--- src/rtl/saturn_jump_operand_collector_if.sv ---
// rtl/saturn_jump_operand_collector_if.sv - decoder/fetch-side signal bundle for the jump operand collector
interface saturn_jump_operand_collector_if #(
    parameter int ADDR_W      = 20,
    parameter int MAX_NIBBLES = 5,
    parameter int LEN_W       = 3
);
    logic                     i_clk_en;
    logic [3:0]               i_phases;
    logic                     i_bus_busy;
    logic                     i_start;
    logic [LEN_W-1:0]         i_length;
    logic                     i_relative;
    logic                     i_push_pc;
    logic [ADDR_W-1:0]        i_base_pc;
    logic [3:0]               i_nibble;
    logic                     o_busy;
    logic                     o_done;
    logic [ADDR_W-1:0]        o_target;
    logic [MAX_NIBBLES*4-1:0] o_offset;
    logic                     o_push_pc;
    logic                     o_length_error;
    logic                     o_rtn;

    modport master (
        output i_clk_en, i_phases, i_bus_busy, i_start, i_length, i_relative,
               i_push_pc, i_base_pc, i_nibble,
        input  o_busy, o_done, o_target, o_offset, o_push_pc, o_length_error, o_rtn
    );

    modport slave (
        input  i_clk_en, i_phases, i_bus_busy, i_start, i_length, i_relative,
               i_push_pc, i_base_pc, i_nibble,
        output o_busy, o_done, o_target, o_offset, o_push_pc, o_length_error, o_rtn
    );
endinterface

--- src/rtl/saturn_jump_operand_collector.sv ---
// rtl/saturn_jump_operand_collector.sv - variable-length jump operand collector; SATURN_JUMP_RTNYES_EN enables GOYES 00 return detection
module saturn_jump_operand_collector #(
    parameter int ADDR_W      = 20,
    parameter int MAX_NIBBLES = 5,
    parameter int LEN_W       = 3
) (
    input logic i_clk,
    input logic i_reset,
    saturn_jump_operand_collector_if.slave bus
);
    localparam int OFF_W = MAX_NIBBLES * 4;
    localparam int WIDE  = (OFF_W > ADDR_W) ? OFF_W : ADDR_W;

    typedef enum logic [1:0] {IDLE, COLLECT, CALC} state_t;

    state_t            state, state_next;
    logic [LEN_W-1:0]  len_q, cnt;
    logic              rel_q, push_q;
    logic [ADDR_W-1:0] base_q;
    logic [OFF_W-1:0]  offset, off_next;
    logic [WIDE-1:0]   off_wide;
    logic [ADDR_W-1:0] target, target_next, ext;
    logic              done, busy, push_out, len_err, sign;
    logic              len_ok, accept, reject, take, last;

    always_ff @(posedge i_clk) begin
        if (i_reset) state <= IDLE;
        else         state <= state_next;
    end

    always_comb begin
        state_next = state;
        accept     = 1'b0;
        reject     = 1'b0;
        take       = 1'b0;
        last       = 1'b0;
        len_ok     = (bus.i_length != '0) && (int'(bus.i_length) <= MAX_NIBBLES);
        case (state)
            IDLE: begin
                if (bus.i_clk_en && bus.i_start) begin
                    if (len_ok) begin
                        accept     = 1'b1;
                        state_next = COLLECT;
                    end else begin
                        reject = 1'b1;
                    end
                end
            end
            COLLECT: begin
                if (bus.i_clk_en && bus.i_phases[2] && !bus.i_bus_busy) begin
                    take = 1'b1;
                    if (cnt == len_q - LEN_W'(1)) begin
                        last       = 1'b1;
                        state_next = CALC;
                    end
                end
            end
            CALC: begin
                if (bus.i_clk_en) state_next = IDLE;
            end
            default: state_next = IDLE;
        endcase
    end

    // Target is computed from the offset including the nibble being captured,
    // so o_done lands exactly one enabled clock after the last sample.
    always_comb begin
        off_next = offset;
        for (int n = 0; n < MAX_NIBBLES; n++) begin
            if (int'(cnt) == n) off_next[4*n +: 4] = bus.i_nibble;
        end
        off_wide = WIDE'(off_next);
        sign     = 1'b0;
        for (int n = 0; n < MAX_NIBBLES; n++) begin
            if (int'(len_q) == n + 1) sign = off_next[4*n+3];
        end
        ext = '0;
        for (int i = 0; i < ADDR_W; i++) begin
            if (i < 4 * int'(len_q)) ext[i] = off_wide[i];
            else                     ext[i] = rel_q & sign;
        end
        target_next = rel_q ? (base_q + ext) : ext;
    end

`ifdef SATURN_JUMP_RTNYES_EN
    logic rtn, rtn_next;

    always_comb begin
        rtn_next = rel_q && (len_q == LEN_W'(2)) && (ext[7:0] == 8'h00);
    end

    always_ff @(posedge i_clk) begin
        if (i_reset)                           rtn <= 1'b0;
        else if (last)                         rtn <= rtn_next;
        else if (state == CALC && bus.i_clk_en) rtn <= 1'b0;
    end

    assign bus.o_rtn = rtn;
`else
    logic rtn_next;
    assign rtn_next  = 1'b0;
    assign bus.o_rtn = 1'b0;
`endif

    always_ff @(posedge i_clk) begin
        if (i_reset) begin
            len_q    <= '0;
            cnt      <= '0;
            rel_q    <= 1'b0;
            push_q   <= 1'b0;
            base_q   <= '0;
            offset   <= '0;
            target   <= '0;
            done     <= 1'b0;
            busy     <= 1'b0;
            push_out <= 1'b0;
            len_err  <= 1'b0;
        end else begin
            if (reject) len_err <= 1'b1;
            if (accept) begin
                len_q  <= bus.i_length;
                rel_q  <= bus.i_relative;
                push_q <= bus.i_push_pc;
                base_q <= bus.i_base_pc;
                offset <= '0;
                cnt    <= '0;
                busy   <= 1'b1;
            end
            if (take) begin
                offset <= off_next;
                cnt    <= cnt + LEN_W'(1);
            end
            if (last) begin
                target   <= rtn_next ? '0 : target_next;
                done     <= 1'b1;
                busy     <= 1'b0;
                push_out <= push_q;
            end
            if (state == CALC && bus.i_clk_en) done <= 1'b0;
        end
    end

    assign bus.o_busy         = busy;
    assign bus.o_done         = done;
    assign bus.o_target       = target;
    assign bus.o_offset       = offset;
    assign bus.o_push_pc      = push_out;
    assign bus.o_length_error = len_err;
endmodule

--- src/flat_wrapper.sv ---
// flat-port wrapper written by rule: the top's interface ports become plain ports
module saturn_jump_operand_collector_flat 
#(
    parameter int ADDR_W      = 20,
    parameter int MAX_NIBBLES = 5,
    parameter int LEN_W       = 3
)
  (i_clk, i_reset, bus_i_clk_en, bus_i_phases, bus_i_bus_busy, bus_i_start, bus_i_length, bus_i_relative, bus_i_push_pc, bus_i_base_pc, bus_i_nibble, bus_o_busy, bus_o_done, bus_o_target, bus_o_offset, bus_o_push_pc, bus_o_length_error, bus_o_rtn);
  saturn_jump_operand_collector_if #(.ADDR_W(ADDR_W), .MAX_NIBBLES(MAX_NIBBLES), .LEN_W(LEN_W)) bus_i ();
  input logic i_clk;
  input logic i_reset;
  input wire logic [$bits(bus_i.i_clk_en)-1:0] bus_i_clk_en;
  input wire logic [$bits(bus_i.i_phases)-1:0] bus_i_phases;
  input wire logic [$bits(bus_i.i_bus_busy)-1:0] bus_i_bus_busy;
  input wire logic [$bits(bus_i.i_start)-1:0] bus_i_start;
  input wire logic [$bits(bus_i.i_length)-1:0] bus_i_length;
  input wire logic [$bits(bus_i.i_relative)-1:0] bus_i_relative;
  input wire logic [$bits(bus_i.i_push_pc)-1:0] bus_i_push_pc;
  input wire logic [$bits(bus_i.i_base_pc)-1:0] bus_i_base_pc;
  input wire logic [$bits(bus_i.i_nibble)-1:0] bus_i_nibble;
  output wire logic [$bits(bus_i.o_busy)-1:0] bus_o_busy;
  output wire logic [$bits(bus_i.o_done)-1:0] bus_o_done;
  output wire logic [$bits(bus_i.o_target)-1:0] bus_o_target;
  output wire logic [$bits(bus_i.o_offset)-1:0] bus_o_offset;
  output wire logic [$bits(bus_i.o_push_pc)-1:0] bus_o_push_pc;
  output wire logic [$bits(bus_i.o_length_error)-1:0] bus_o_length_error;
  output wire logic [$bits(bus_i.o_rtn)-1:0] bus_o_rtn;
  assign bus_i.i_clk_en = bus_i_clk_en;
  assign bus_i.i_phases = bus_i_phases;
  assign bus_i.i_bus_busy = bus_i_bus_busy;
  assign bus_i.i_start = bus_i_start;
  assign bus_i.i_length = bus_i_length;
  assign bus_i.i_relative = bus_i_relative;
  assign bus_i.i_push_pc = bus_i_push_pc;
  assign bus_i.i_base_pc = bus_i_base_pc;
  assign bus_i.i_nibble = bus_i_nibble;
  assign bus_o_busy = bus_i.o_busy;
  assign bus_o_done = bus_i.o_done;
  assign bus_o_target = bus_i.o_target;
  assign bus_o_offset = bus_i.o_offset;
  assign bus_o_push_pc = bus_i.o_push_pc;
  assign bus_o_length_error = bus_i.o_length_error;
  assign bus_o_rtn = bus_i.o_rtn;
  saturn_jump_operand_collector #(.ADDR_W(ADDR_W), .MAX_NIBBLES(MAX_NIBBLES), .LEN_W(LEN_W)) u_core (.i_clk(i_clk), .i_reset(i_reset), .bus(bus_i));
endmodule
--- config.mk ---
export PLATFORM = ihp-sg13g2
export DESIGN_NAME = saturn_jump_operand_collector_flat
export DESIGN_NICKNAME = d
export VERILOG_FILES = /design/src/rtl/saturn_jump_operand_collector_if.sv /design/src/rtl/saturn_jump_operand_collector.sv /design/src/flat_wrapper.sv
export SDC_FILE = /design/constraint.sdc
export NUM_CORES = 1
export LEC_CHECK = 0
export ABC_CLOCK_PERIOD_IN_PS = 3800
export BUFFER_PORTS_ARGS = -buffer_cell sg13g2_buf_2
export CAP_MARGIN = 20
export CORE_MARGIN = 22
export CORE_UTILIZATION = 55
export DETAILED_ROUTE_END_ITERATION = 10
export GPL_TIMING_DRIVEN = 1
export PLACE_DENSITY = 0.88
export SYNTH_ARGS = -nofsm -noshare
export SYNTH_HDL_FRONTEND = slang
export SYNTH_SLANG_ARGS = --single-unit
--- constraint.sdc ---
create_clock -name i_clk -period 3.8 [get_ports i_clk]
set_input_delay 0.19 -clock i_clk [delete_from_list [all_inputs] [get_ports i_clk]]
set_output_delay 0.19 -clock i_clk [all_outputs]
set_load 0.01 [all_outputs]
Word-level counts from Yosys, hierarchy flattened. Cells that the tools add are included.

Add/sub/neg operators: 3. $mul: 0. Div/mod/pow operators: 0. $lt $le $gt $ge: 21. Eq/ne operators: 17. Shift-type cells: 0. Multiplexer cells: 52. Bitwise gates (word level): 1. Reduce and logical (&&, ||, !) cells: 13.

Operator list (count): 2-to-1 mux 20 bit (3); < comparator 4 x 5 -> 1 bit, first input constant (8); 2-to-1 mux 1 bit (36); equality test 3 bit, second input constant (7); adder 20 bit (1); < comparator 3 x 5 -> 1 bit, first input constant (4); < comparator 5 bit, first input constant (4); 2-to-1 mux 4 bit (5); < comparator 1 x 5 -> 1 bit, first input constant (2); < comparator 2 x 5 -> 1 bit, first input constant (2); 2-to-1 mux 2 bit (5); inequality test 2 x 1 -> 1 bit, second input constant (4); equality test 3 x 2 -> 1 bit, second input constant (2); 2-to-1 mux 3 bit (2); case mux 2 bit (3 select lines) (1); logical AND 1 bit (5); AND reduction 5 bit (1); OR reduction 2 bit (2); adder 3 x 1 -> 3 bit, second input constant (1); equality test 3 bit (1); less-or-equal comparator 3 bit, second input constant (1); logical NOT 3 bit (1); nonzero test 3 bit (1); subtractor 3 x 1 -> 3 bit, second input constant (1); other kinds (7) (7).

Register bits after elaboration: 74. Latch bits: 0. Bits in writable memories: 0. Bits in read-only memories: 0. Input bits: 38. Output and inout port bits: 45. Word-level logic and storage cells: 119. Memories: 0.

Depth between registers and ports, before layout. Gate-level depths: netlist (run 1).

Word-level depth: 11. Mapped depth: 17. Gate-level depth less buffers: 12.

Worst setup path after synthesis (run 1). No wires, ideal clock.

Path kind: register -> register. Start point: reg u_core.cnt[2]. End point: reg u_core.target[18] (netlist: u_core.bus.o_target[18]). Setup time: 0.118 ns. Arrival time: 2.203 ns. Required time: 3.682 ns. Setup slack: 1.479 ns. Stages on the path, launching flop included: 18. Path buffers: 5. Clock period less this slack: 2.321 ns. Cell sequence: dfrbpq_1 > buf_16 > nor3_2 > mux2_2 > and2_1 > buf_8 > or2_2 > buf_8 > a221oi_1 > buf_4 > o21ai_1 > nand4_1 > buf_4 > a221oi_1 > o21ai_1 > xnor2_1 > or4_1 > and4_1.

Cells in the longest elaborated chain, start to end: 11. Elaborated cells on any way between the ends: 41. Those cells by class: 1 x add/sub; 5 x eq/ne; 33 x mux; 1 x bitwise; 1 x reduce/logical.

RTL lines: start, declared (RTL line saturn_jump_operand_collector.sv:17) `logic [LEN_W-1:0] len_q, cnt;`; start signal, assigned (RTL line saturn_jump_operand_collector.sv:131) `cnt <= cnt + LEN_W'(1);`; logical NOT 3 bit (RTL line saturn_jump_operand_collector.sv:70) `if (int'(cnt) == n) off_next[4*n +: 4] = bus.i_nibble;`; 2-to-1 mux 4 bit (RTL line saturn_jump_operand_collector.sv:70); 2-to-1 mux 1 bit (5 in series) (RTL line saturn_jump_operand_collector.sv:75) `if (int'(len_q) == n + 1) sign = off_next[4*n+3];`; bitwise AND 1 bit (RTL line saturn_jump_operand_collector.sv:80) `else ext[i] = rel_q & sign;`; 2-to-1 mux 1 bit (RTL line saturn_jump_operand_collector.sv:79) `if (i < 4 * int'(len_q)) ext[i] = off_wide[i];`; adder 20 bit (RTL line saturn_jump_operand_collector.sv:82) `target_next = rel_q ? (base_q + ext) : ext;`; 2-to-1 mux 20 bit (RTL line saturn_jump_operand_collector.sv:82); end signal, assigned (RTL line saturn_jump_operand_collector.sv:134) `target <= rtn_next ? '0 : target_next;`; end, declared (RTL line saturn_jump_operand_collector.sv:22) `logic [ADDR_W-1:0] target, target_next, ext;`.

Several ways; a longest one is shown, not always the timed one. A chain may end at the register's enable or synchronous reset.

Final worst setup path (run 1).
Start point: reg u_core.cnt[0]. End point: reg u_core.target[18] (netlist: u_core.bus.o_target[18]).

Same word-level chain as after synthesis.

==> results by group, run 1 <==
Outcome
  – Status: finished with violations
  – Violations in the final reports: max-fanout violations

Clock network
  – Hold buffer count at CTS: 0
  – CTS tree: done
  – Cts bufs inserted: 17
  – Number of gates resized after cts: 0
  – Buffer type at the clock tree root: buf_8
  – Post-CTS clock slew at the launch and capture registers of the worst setup and hold paths: 0.03 ns
  – Number of post-CTS setup repair buffers: 0
  – Clock insertion delay at the later pin of the skew report: 0.30 ns
  – Number of levels the H-tree was split into: 4
  – Bufs on Longest Clock Path: 2
  – Num Clock Sinks: 74

STA
  – Number of failing setup endpoints in the final timing report: 0
  – Share of the clock period used by the worst path after layout: 80.6%
  – Final critical-path required period: 3.06 ns
  – Unrepaired setup endpoints after global routing: false
  – Number of failing hold endpoints at the final stage: 0
  – Number of max-fanout violations in the final report: 1
  – Setup Skew: 0.0198 ns
  – Transition time at the pin with the least slew margin: 0.445 ns
  – Max-slew headroom: 82.2%
  – Maximum achievable frequency: 0.327 GHz
  – Final sum of negative setup slack: 0 ns
  – Final Max Tran Viols: 0

Cells and area
  – Number of nets in the layout: 1000
  – Final std cell area, no fill: 0.0124 sq mm
  – P&R area growth vs syn: 15.3%
  – Utilization after layout: 65.2%
  – Ant. Diodes: 0
  – Proportion of layout cells with a drive suffix above 1: 11.1%

Global route
  – Total global routing overflow: 0
  – Maximum number of pins on one net before global-route repair: 17
  – Total Routing Usage GR: 9.43%
  – Number of global-route vias before repair: 5849
  – Global-route wire length before repair: 37.2 mm
  – Antenna violations before repair: 0

Yosys
  – Top area cells in the synthesized netlist: dfrbpq_1, nand2_1, nor2_1
  – Post-Synthesis Cells: 816
  – Synthesized area per cell: 13.1 sq um
  – Count of cell types in the netlist: 41
  – Yosys warning count: 1
  – Flops & latches, synth: 74
  – Sequential cell area fraction in the yosys report: 33.8%
  – Area leader, netlist: dfrbpq_1
  – Syn Std Cell Area: 0.0107 sq mm
  – Fraction of post-synthesis cell area in the top cell type by area: 33.8%
  – Primary FF master, synth: dfrbpq_1

Worst setup path
  – Number of buffer and inverter stages on the critical path: 2
  – Arrival time at the worst endpoint: 3.25 ns
  – Cell family with the largest share of critical-path delay: simple AND/OR/NAND/NOR gates
  – Critical path peak fanout: 8
  – Start-to-end type of the worst setup path: reg -> reg
  – Crit path capture type: register
  – Cell with the largest stage delay on the worst path: nand4_1
  – Largest stage delay on the critical path: 0.41 ns
  – Required time at the endpoint of the critical path: 3.99 ns
  – List of cells traversed by the critical path: buf_1, nor2b_1, buf_1, nand3_1, a21oi_1, or2_2, a221oi_1, o21ai_1, nand4_1, a221oi_1, o21ai_1, xnor2_1, or4_1, and4_1
  – Startpoint type of the worst setup path: register

Route
  – Number of DRC violations after detailed routing: 0
  – Vias: 6146
  – Iteration count of the initial detailed-routing pass: 5
  – Metal2 wire length: 11.9 mm
  – Detail Route Antenna Nets: 0
  – Initial detailed-routing violation count: 379
  – Routed len/inst: 24.4 microns
  – DR vias/cell: 6.36
  – Post-Route WL: 23.6 mm
  – Metal4 wire len: 1.62 mm
  – Metal3 wirelength from detailed routing: 10.0 mm

Placed design
  – Placed standard-cell area: 0.0116 sq mm
  – Placer Congestion: 0.535
  – Post-DP HPWL: 18.5 mm
  – Number of I/O port buffers: 78

Job
  – Reported max-cap violation count: 0

Pwr
  – Total Power Consumption: 2110 uW
  – Leakage power of the design: 0.473 uW
  – Worst ir drop on vdd: 4.18 mV
  – Power density over the cells: 170 mW/mm^2

Floorplan
  – Initial core utilization: 56.6%
  – Die Area: 0.0337 sq mm
  – Ports: 83
  – Chip height: 184 microns
  – Number of rows created at floorplan: 36
  – Horiz. Die Dim: 184 microns
  – Tap cell count: 0
  – Core area: 0.0189 sq mm

Min path
  – Min-Delay Path Class: in -> reg
==> path summary, 6_finish.rpt <==
check             depth (start not counted)                         to                 startpoint  slack [ns]
setup / recovery                         14    u_core.bus.o_target[18]              u_core.cnt[0]        0.74
hold / removal                            3          u_core.base_q[18]          bus_i_base_pc[18]        0.06
setup reg to reg                         14    u_core.bus.o_target[18]              u_core.cnt[0]        0.74
hold reg to reg                           2  u_core.bus.o_length_error  u_core.bus.o_length_error        0.29
==> power breakdown <==
part / total [uW] / internal, uW / switching [uW]
Combinational: 123 / 42.4 / 80.7
Sequential: 1080 / 1070 / 11.4
Clock: 899 / 634 / 265
Total: 2110 / 1750 / 357
==> state kept, by name (all words and copies together) (netlist names) <==
signal,flops
u_core.bus.o_offset,20
u_core.bus.o_push_pc,1
u_core.bus.o_target,20
u_core.push_q,1
u_core.bus.o_done,1
u_core.len_q,3
u_core.base_q,20
u_core.cnt,3
u_core.bus.o_busy,1
u_core.state,2
u_core.bus.o_length_error,1
u_core.rel_q,1
==> cells in the final DEF, fill, tap and decap left out, types with 2 or more instances in the layout <==
cell	instances
o21ai_1	72
a21o_1	17
nor2_1	98
nand2_1	111
or3_1	7
mux2_2	3
xnor2_1	9
and3_1	5
or2_1	15
nand4_1	13
and4_1	4
a22oi_1	34
buf_2	78
xor2_1	3
nand3b_1	5
a21oi_1	72
nor3_1	25
buf_16	16
and2_1	20
or4_1	4
nand2b_1	7
mux2_1	27
a21oi_2	2
nand2_2	2
a221oi_1	24
dfrbpq_1	74
nand3_1	25
nor4_1	6
nor2b_1	12
inv_1	41
tiehi	74
buf_1	53
==> layer usage <==
layer | part of all wire (%) | global-route usage (%)
Metal4 | 6.9 | 0.361
Metal3 | 43 | 14.0
Metal2 | 50 | 24.6
Metal5 | 0.089 | 0
==> tightest hold or removal path: cells and delay by family <==
kind / cells / cell delay, ns
buffers and inverters: 1 / 0.06
AOI/OAI and AO/OA: 1 / 0.05
and+or+nand+nor: 1 / 0.03
==> Yosys cell counts (all sizes together), types with 13 or more instances <==
master,instances
or2,16
nand2,113
nor3,26
a21oi,74
a221oi,24
buf,77
a21o,17
nor2,99
dfrbpq,74
and2,20
mux2,30
nand4,13
o21ai,72
inv,35
nand3,25
a22oi,34
==> layout make-up <==
type	count	area, sq um
tie cells	75	544
repair buffers	131	1090
fillers	989	6580
inverters	35	191
clock inverters	6	32.7
multi-input cells	628	6130
flip-flops and latches	74	3630
clock buffers	17	749
==> per-stage QoR <==
stage,setup WS (ns),std cells,hold slack (ns)
2_1_floorplan,1.48,889,0.273
3_3_place_gp,0.854,943,0.275
3_5_place_dp,0.780,943,0.276
4_1_cts,0.747,966,0.0489
5_1_grt,0.465,966,0.00683
6_report,0.738,966,0.0567
==> cell families after synthesis <==
family          count (synthesis)  share of synthesized area [%]
compound gates                221                           21.2
xor+xnor                       12                           1.63
buf+inv                       112                           8.89
flops                          74                           33.8
mux                            31                           5.49
other cells                     2                          0.135
simple gates                  364                           28.9
Note: power is estimated with default switching activity, not from simulation.
==> inputs of run 2 (changes only) <==
--- a/config.mk
+++ b/config.mk
@@ -5,14 +5,14 @@
 export SDC_FILE = /design/constraint.sdc
 export NUM_CORES = 1
 export LEC_CHECK = 0
-export ABC_CLOCK_PERIOD_IN_PS = 3800
+export ABC_CLOCK_PERIOD_IN_PS = 2700
 export BUFFER_PORTS_ARGS = -buffer_cell sg13g2_buf_2
 export CAP_MARGIN = 20
 export CORE_MARGIN = 22
-export CORE_UTILIZATION = 55
+export CORE_UTILIZATION = 54
 export DETAILED_ROUTE_END_ITERATION = 10
 export GPL_TIMING_DRIVEN = 1
-export PLACE_DENSITY = 0.88
+export PLACE_DENSITY = 0.9
 export SYNTH_ARGS = -nofsm -noshare
 export SYNTH_HDL_FRONTEND = slang
 export SYNTH_SLANG_ARGS = --single-unit
==> constraint.sdc (replaced) <==
create_clock -name i_clk -period 2.7 [get_ports i_clk]
set_input_delay 0.135 -clock i_clk [delete_from_list [all_inputs] [get_ports i_clk]]
set_output_delay 0.135 -clock i_clk [all_outputs]
set_load 0.01 [all_outputs]
==> run 2 against run 1 <==
Effect of this change: the run still ends with max-fanout violations unresolved; clock power rose by 42%; wire length is 9.5% higher; critical path depth increased by 2; count of clock-buffer cells in the layout unchanged; critical path type unchanged; critical endpoint is now u_core.bus.o_target[12]; highest routed layer unchanged.
==> results by group, run 2 (synthesis results as in run 1) <==
Placed design
  – Post-place setup slack: 0.0404 ns
  – Placed cell count: 963
  – Placer Congestion: 0.541
  – Post-DP HPWL: 19.6 mm
  – Number of I/O port buffers: 78

STA
  – Post-layout worst setup margin: 0.0597 ns
  – Number of failing setup endpoints in the final timing report: 0
  – Final Max Tran Viols: 0
  – Transition time at the pin with the least slew margin: 0.372 ns
  – Max-slew headroom: 85.2%
  – Final critical-path required period: 2.64 ns
  – Maximum achievable frequency: 0.379 GHz
  – Number of failing hold endpoints at the final stage: 0
  – Share of the clock period used by the worst path after layout: 97.8%
  – Setup Skew: 0.0123 ns
  – Number of max-fanout violations in the final report: 1

Route
  – DR vias/cell: 6.55
  – Initial detailed-routing violation count: 435
  – Post-Route WL: 25.8 mm
  – Iteration count of the initial detailed-routing pass: 5
  – Routed len/inst: 25.6 microns
  – Detail Route Antenna Nets: 0
  – Number of DRC violations after detailed routing: 0
  – Vias: 6607

Outcome
  – Violations in the final reports: max-fanout violations
  – Status: finished with violations

Cells and area
  – P&R area growth vs syn: 19.3%
  – Final-layout fill cell count: 1008
  – Non-filler cells in the finished layout: 1008
  – Commonest non-fill, non-tap cell in the layout: nand2_1
  – Number of nets in the layout: 1042
  – Ant. Diodes: 0
  – Proportion of layout cells with a drive suffix above 1: 12.2%
  – Highest-count cells in the layout ignoring fill and taps: nand2_1, nor2_1, buf_2, buf_1, tiehi

Global route
  – Antenna violations before repair: 0
  – Total Routing Usage GR: 10.2%
  – Number of global-route vias before repair: 6168
  – Total global routing overflow: 0
  – Global-route wire length before repair: 40.3 mm
  – Maximum number of pins on one net before global-route repair: 17

Floorplan
  – Number of rows created at floorplan: 37
  – Chip height: 185 microns
  – Tap cell count: 0
  – Horiz. Die Dim: 185 microns
  – Die Area: 0.0342 sq mm
  – Core area: 0.0197 sq mm
  – Initial core utilization: 54.5%
  – Ports: 83

Pwr
  – Power density over the cells: 234 mW/mm^2
  – Total Power Consumption: 3000 uW
  – Leakage power of the design: 0.506 uW
  – Worst ir drop on vdd: 4.41 mV

Worst setup path
  – Critical path peak fanout: 8
  – Arrival time at the worst endpoint: 2.81 ns
  – Start-to-end type of the worst setup path: reg -> reg
  – List of cells traversed by the critical path: nor3_2, buf_8, buf_1, mux2_1, and3_1, or4_1, a221oi_1, buf_2, o21ai_1, nand4_1, buf_2, a21oi_2, xnor2_1, mux2_1, a221oi_1, nor2_1
  – Startpoint type of the worst setup path: register
  – Crit path capture type: register
  – Largest stage delay on the critical path: 0.25 ns
  – Cell with the largest stage delay on the worst path: dfrbpq_1
  – Required time at the endpoint of the critical path: 2.87 ns

Clock network
  – Cts bufs inserted: 17
  – Num Clock Sinks: 74
  – Buffer type at the clock tree root: buf_8
  – Post-CTS clock slew at the launch and capture registers of the worst setup and hold paths: 0.03 ns
  – Number of levels the H-tree was split into: 4
  – Bufs on Longest Clock Path: 2
  – Clock insertion delay at the later pin of the skew report: 0.30 ns
  – CTS tree: done

Min path
  – Min-Delay Path Class: in -> reg

Job
  – Reported max-cap violation count: 0
run 2: stage by stage:
step	instance area [sq um]	util, %	TNS, ns	hold slack (ns)
2_1_floorplan	11200	-	0	0.241
3_3_place_gp	11700	59.6	0	0.273
3_5_place_dp	11700	59.6	0	0.283
4_1_cts	12700	64.3	0	0.00479
5_1_grt	12800	65.0	-0.289	0.00859
6_report	12800	65.0	0	0.0214
run 2: area by class of cell:
cell class	instances	area, sq um	share of cell area [%]
tie	75	544	4.26
sequential	74	3630	28.4
multi-input combinational	628	6150	48.0
clock buffer	17	749	5.86
inverter	35	191	1.49
timing repair buffer	173	1500	11.7
clock inverter	6	32.7	0.255
run 2: timing repair:
| action | 4_1_cts | 5_1_grt |
|---|---|---|
| pin swaps | 1 | 6 |
| resized for setup | 0 | 10 |
| setup endpoints to repair | 3 | 8 |
| endpoints found under the hold margin | 7 | 1 |
| hold buffers | 7 | 1 |
| setup buffers | 2 | 12 |
run 2: power breakdown:
group | switching (uW) | total, uW | internal (uW)
Sequential | 17.2 | 1530 | 1510
Combinational | 119 | 188 | 69.0
Clock | 389 | 1280 | 892
Total | 526 | 3000 | 2470
run 2: critical path, delay by kind of cell (launching register included):
kind | cells | cell delay, ns
AO/OA/AOI/OAI | 4 | 0.48
multiplexers | 2 | 0.41
flip-flops | 1 | 0.25
AND/OR/NAND/NOR | 5 | 0.71
buffers and inverters | 4 | 0.52
XOR/XNOR | 1 | 0.14
run 2: path summary, 6_finish.rpt:
check	slack, ns	cells after the start	end	from
max	0.06	16	u_core.bus.o_target[12]	u_core.cnt[1]
min	0.02	3	u_core.rel_q	bus_i_relative
max reg2reg	0.06	16	u_core.bus.o_target[12]	u_core.cnt[1]
min reg2reg	0.30	2	u_core.bus.o_length_error	u_core.bus.o_length_error
run 2: layer usage:
layer | global-route usage (%) | wire, microns
Metal5 | 0 | 116
Metal2 | 27.4 | 12400
Metal4 | 0.601 | 2850
Metal3 | 14.5 | 10400
==> inputs of run 3 (changes only) <==
--- a/config.mk
+++ b/config.mk
@@ -5,14 +5,14 @@
 export SDC_FILE = /design/constraint.sdc
 export NUM_CORES = 1
 export LEC_CHECK = 0
+export ABC_AREA = 1
 export ABC_CLOCK_PERIOD_IN_PS = 2700
 export BUFFER_PORTS_ARGS = -buffer_cell sg13g2_buf_2
 export CAP_MARGIN = 20
-export CORE_MARGIN = 22
-export CORE_UTILIZATION = 54
+export CORE_UTILIZATION = 52
 export DETAILED_ROUTE_END_ITERATION = 10
 export GPL_TIMING_DRIVEN = 1
-export PLACE_DENSITY = 0.9
+export PLACE_DENSITY = 0.89
 export SYNTH_ARGS = -nofsm -noshare
 export SYNTH_HDL_FRONTEND = slang
 export SYNTH_SLANG_ARGS = --single-unit
==> run 3 against run 2 <==
Effect of this change: the run ends with max-fanout violations, negative setup slack unresolved; clock power shrank 41%; die area decreased by 22%; synthesized cell count shrank 21%; core utilization increased by 1.1 points; sequential cell count unchanged; first-iteration DRC count rose by 9.2%; worst setup slack got worse by 0.19 ns; hold slack lost 0.0080 ns; global-route usage fell by 0.57 points; cell count down 14%; largest power group unchanged; highest routed layer unchanged.
==> results by group, run 3 <==
Yosys
  – Fraction of post-synthesis cell area in the top cell type by area: 42.5%
  – Top area cells in the synthesized netlist: dfrbpq_1, nand2_1, a21oi_1
  – Most frequent cell after synthesis: nand2_1
  – Area leader, netlist: dfrbpq_1
  – Flops & latches, synth: 74
  – Sequential cell area fraction in the yosys report: 42.5%
  – Post-Synthesis Cells: 641
  – Yosys warning count: 1
  – Most used standard cells in the synthesized netlist: nand2_1, dfrbpq_1, a21oi_1, o21ai_1, inv_1
  – Primary FF master, synth: dfrbpq_1
  – Synthesized area per cell: 13.3 sq um
  – Count of cell types in the netlist: 33
  – Syn Std Cell Area: 0.00853 sq mm

Cells and area
  – Highest-count cells in the layout ignoring fill and taps: nand2_1, buf_2, tiehi, dfrbpq_1
  – Commonest non-fill, non-tap cell in the layout: nand2_1
  – Final-layout fill cell count: 776
  – Footprint of the flip-flops and latches: 0.00363 sq mm
  – Number of nets in the layout: 899
  – Ant. Diodes: 0
  – Proportion of layout cells with a drive suffix above 1: 16.9%
  – Multi-input gate area in the final layout: 0.00410 sq mm
  – P&R area growth vs syn: 23.4%

Global route
  – Antenna violations before repair: 0
  – Number of global-route vias before repair: 4622
  – Total global routing overflow: 0
  – Global-route wire length before repair: 29.2 mm
  – Maximum number of pins on one net before global-route repair: 17
  – Total Routing Usage GR: 9.65%

Pwr
  – Total Power Consumption: 2480 uW
  – Power density over the cells: 235 mW/mm^2
  – Leakage power of the design: 0.404 uW
  – Worst ir drop on vdd: 5.58 mV

Floorplan
  – Horiz. Die Dim: 163 microns
  – Die Area: 0.0266 sq mm
  – Tap cell count: 0
  – Core area: 0.0159 sq mm
  – Ports: 83
  – Number of rows created at floorplan: 33
  – Initial core utilization: 53.6%
  – Chip height: 163 microns

Route
  – Iteration count of the initial detailed-routing pass: 5
  – Routed len/inst: 22.7 microns
  – Number of DRC violations after detailed routing: 0
  – Post-Route WL: 19.7 mm
  – Detail Route Antenna Nets: 0
  – Vias: 5111
  – DR vias/cell: 5.91
  – Initial detailed-routing violation count: 475

Worst setup path
  – Largest stage delay on the critical path: 0.22 ns
  – Number of buffer and inverter stages on the critical path: 4
  – Cell family with the largest share of critical-path delay: simple AND/OR/NAND/NOR gates
  – Required time at the endpoint of the critical path: 2.92 ns
  – Arrival time at the worst endpoint: 3.05 ns
  – Start-to-end type of the worst setup path: reg -> reg
  – Crit path capture type: register
  – Cell with the largest stage delay on the worst path: dfrbpq_2
  – Critical path peak fanout: 6
  – Startpoint type of the worst setup path: register
  – CP dominant cell by count: nand3_1

Placed design
  – Number of I/O port buffers: 78
  – Placer Congestion: 0.507
  – Post-DP HPWL: 14.7 mm

Clock network
  – Cts bufs inserted: 17
  – Clock insertion delay at the later pin of the skew report: 0.34 ns
  – Post-CTS clock slew at the launch and capture registers of the worst setup and hold paths: 0.04 ns
  – CTS tree: done
  – Buffer type at the clock tree root: buf_4
  – Number of levels the H-tree was split into: 4
  – Bufs on Longest Clock Path: 2
  – Num Clock Sinks: 74

STA
  – Number of max-fanout violations in the final report: 1
  – Final critical-path required period: 2.83 ns
  – Setup Skew: 0.00763 ns
  – Share of the clock period used by the worst path after layout: 105%
  – Maximum achievable frequency: 0.353 GHz
  – Number of failing setup endpoints in the final timing report: 4
  – Number of failing hold endpoints at the final stage: 0
  – Final Max Tran Viols: 0
  – Max-slew headroom: 85.5%
  – Transition time at the pin with the least slew margin: 0.364 ns
  – Post-layout worst setup margin: -0.131 ns
  – Worst hold margin: 0.0135 ns
  – Unrepaired setup endpoints after global routing: true

Outcome
  – Status: finished with violations
  – Violations in the final reports: max-fanout violations, negative setup slack

Min path
  – Min-Delay Path Class: in -> reg

Job
  – Reported max-cap violation count: 0
run 3: logic make-up (layout without fill, tap and decap cells):
logic type             count (synthesis)  in the layout  share of synthesized area (%)
flip-flops                            74             74                           42.5
AND/OR/NAND/NOR                      304            304                           29.5
XOR/XNOR                              13             13                           2.21
other                                  2             75                          0.170
AO/OA/AOI/OAI                        148            148                           16.2
buffers and inverters                100            251                           9.47
run 3: timing repair:
item | 4_1_cts | 5_1_grt
resized for setup | 1 | 8
setup endpoints to repair | 1 | 6
hold buffers | 11 | 2
endpoints found under the hold margin | 12 | 2
pin swaps | 1 | 16
setup buffers | 1 | 33
run 3: through the flow:
stage / util (%) / setup slack (ns) / cell area (sq um) / setup TNS, ns / std cells
2_1_floorplan: - / 0.367 / 9060 / 0 / 714
3_3_place_gp: 60.4 / 0.128 / 9620 / 0 / 795
3_5_place_dp: 60.4 / -0.0237 / 9620 / -0.0237 / 795
4_1_cts: 64.3 / 0.00429 / 10200 / 0 / 830
5_1_grt: 66.1 / -0.343 / 10500 / -1.44 / 865
6_report: 66.1 / -0.131 / 10500 / -0.306 / 865
run 3: tightest hold or removal path, delay by kind of cell:
kind	cells	cell delay [ns]
buffers and inverters	1	0.05
AOI/OAI and AO/OA	2	0.11
run 3: power breakdown:
| group | internal [uW] | switching (uW) | total [uW] |
|---|---|---|---|
| Sequential | 1520 | 13.3 | 1530 |
| Clock | 454 | 298 | 752 |
| Combinational | 74.3 | 124 | 199 |
| Total | 2040 | 436 | 2480 |
run 3: final timing paths:
path / depth (start not counted) / to / startpoint / slack, ns
worst max-delay path: 29 / u_core.bus.o_target[15] / u_core.cnt[1] / -0.13
worst min register to register: 2 / u_core.bus.o_busy / u_core.bus.o_busy / 0.29
worst min-delay path: 3 / u_core.base_q[9] / bus_i_base_pc[9] / 0.01
worst max register to register: 29 / u_core.bus.o_target[15] / u_core.cnt[1] / -0.13
run 3: layout make-up:
cell class / count / share of cell area, %
Inverter: 67 / 3.79
Sequential cell: 74 / 34.5
Multi-Input combinational cell: 465 / 38.9
Clock inverter: 6 / 0.310
Clock buffer: 17 / 3.72
Timing Repair Buffer: 161 / 13.6
Tie cell: 75 / 5.17
run 3: per-layer routing:
layer | GRT usage [%] | share of wire [%] | vias up | routed length [microns]
Metal4 | 0.810 | 9.7 | 5 | 1910
Metal3 | 13.3 | 38 | 337 | 7390
Metal5 | 0 | 0.41 | - | 81
Metal2 | 26.1 | 52 | 2270 | 10300
Metal1 | - | - | 2499 | -
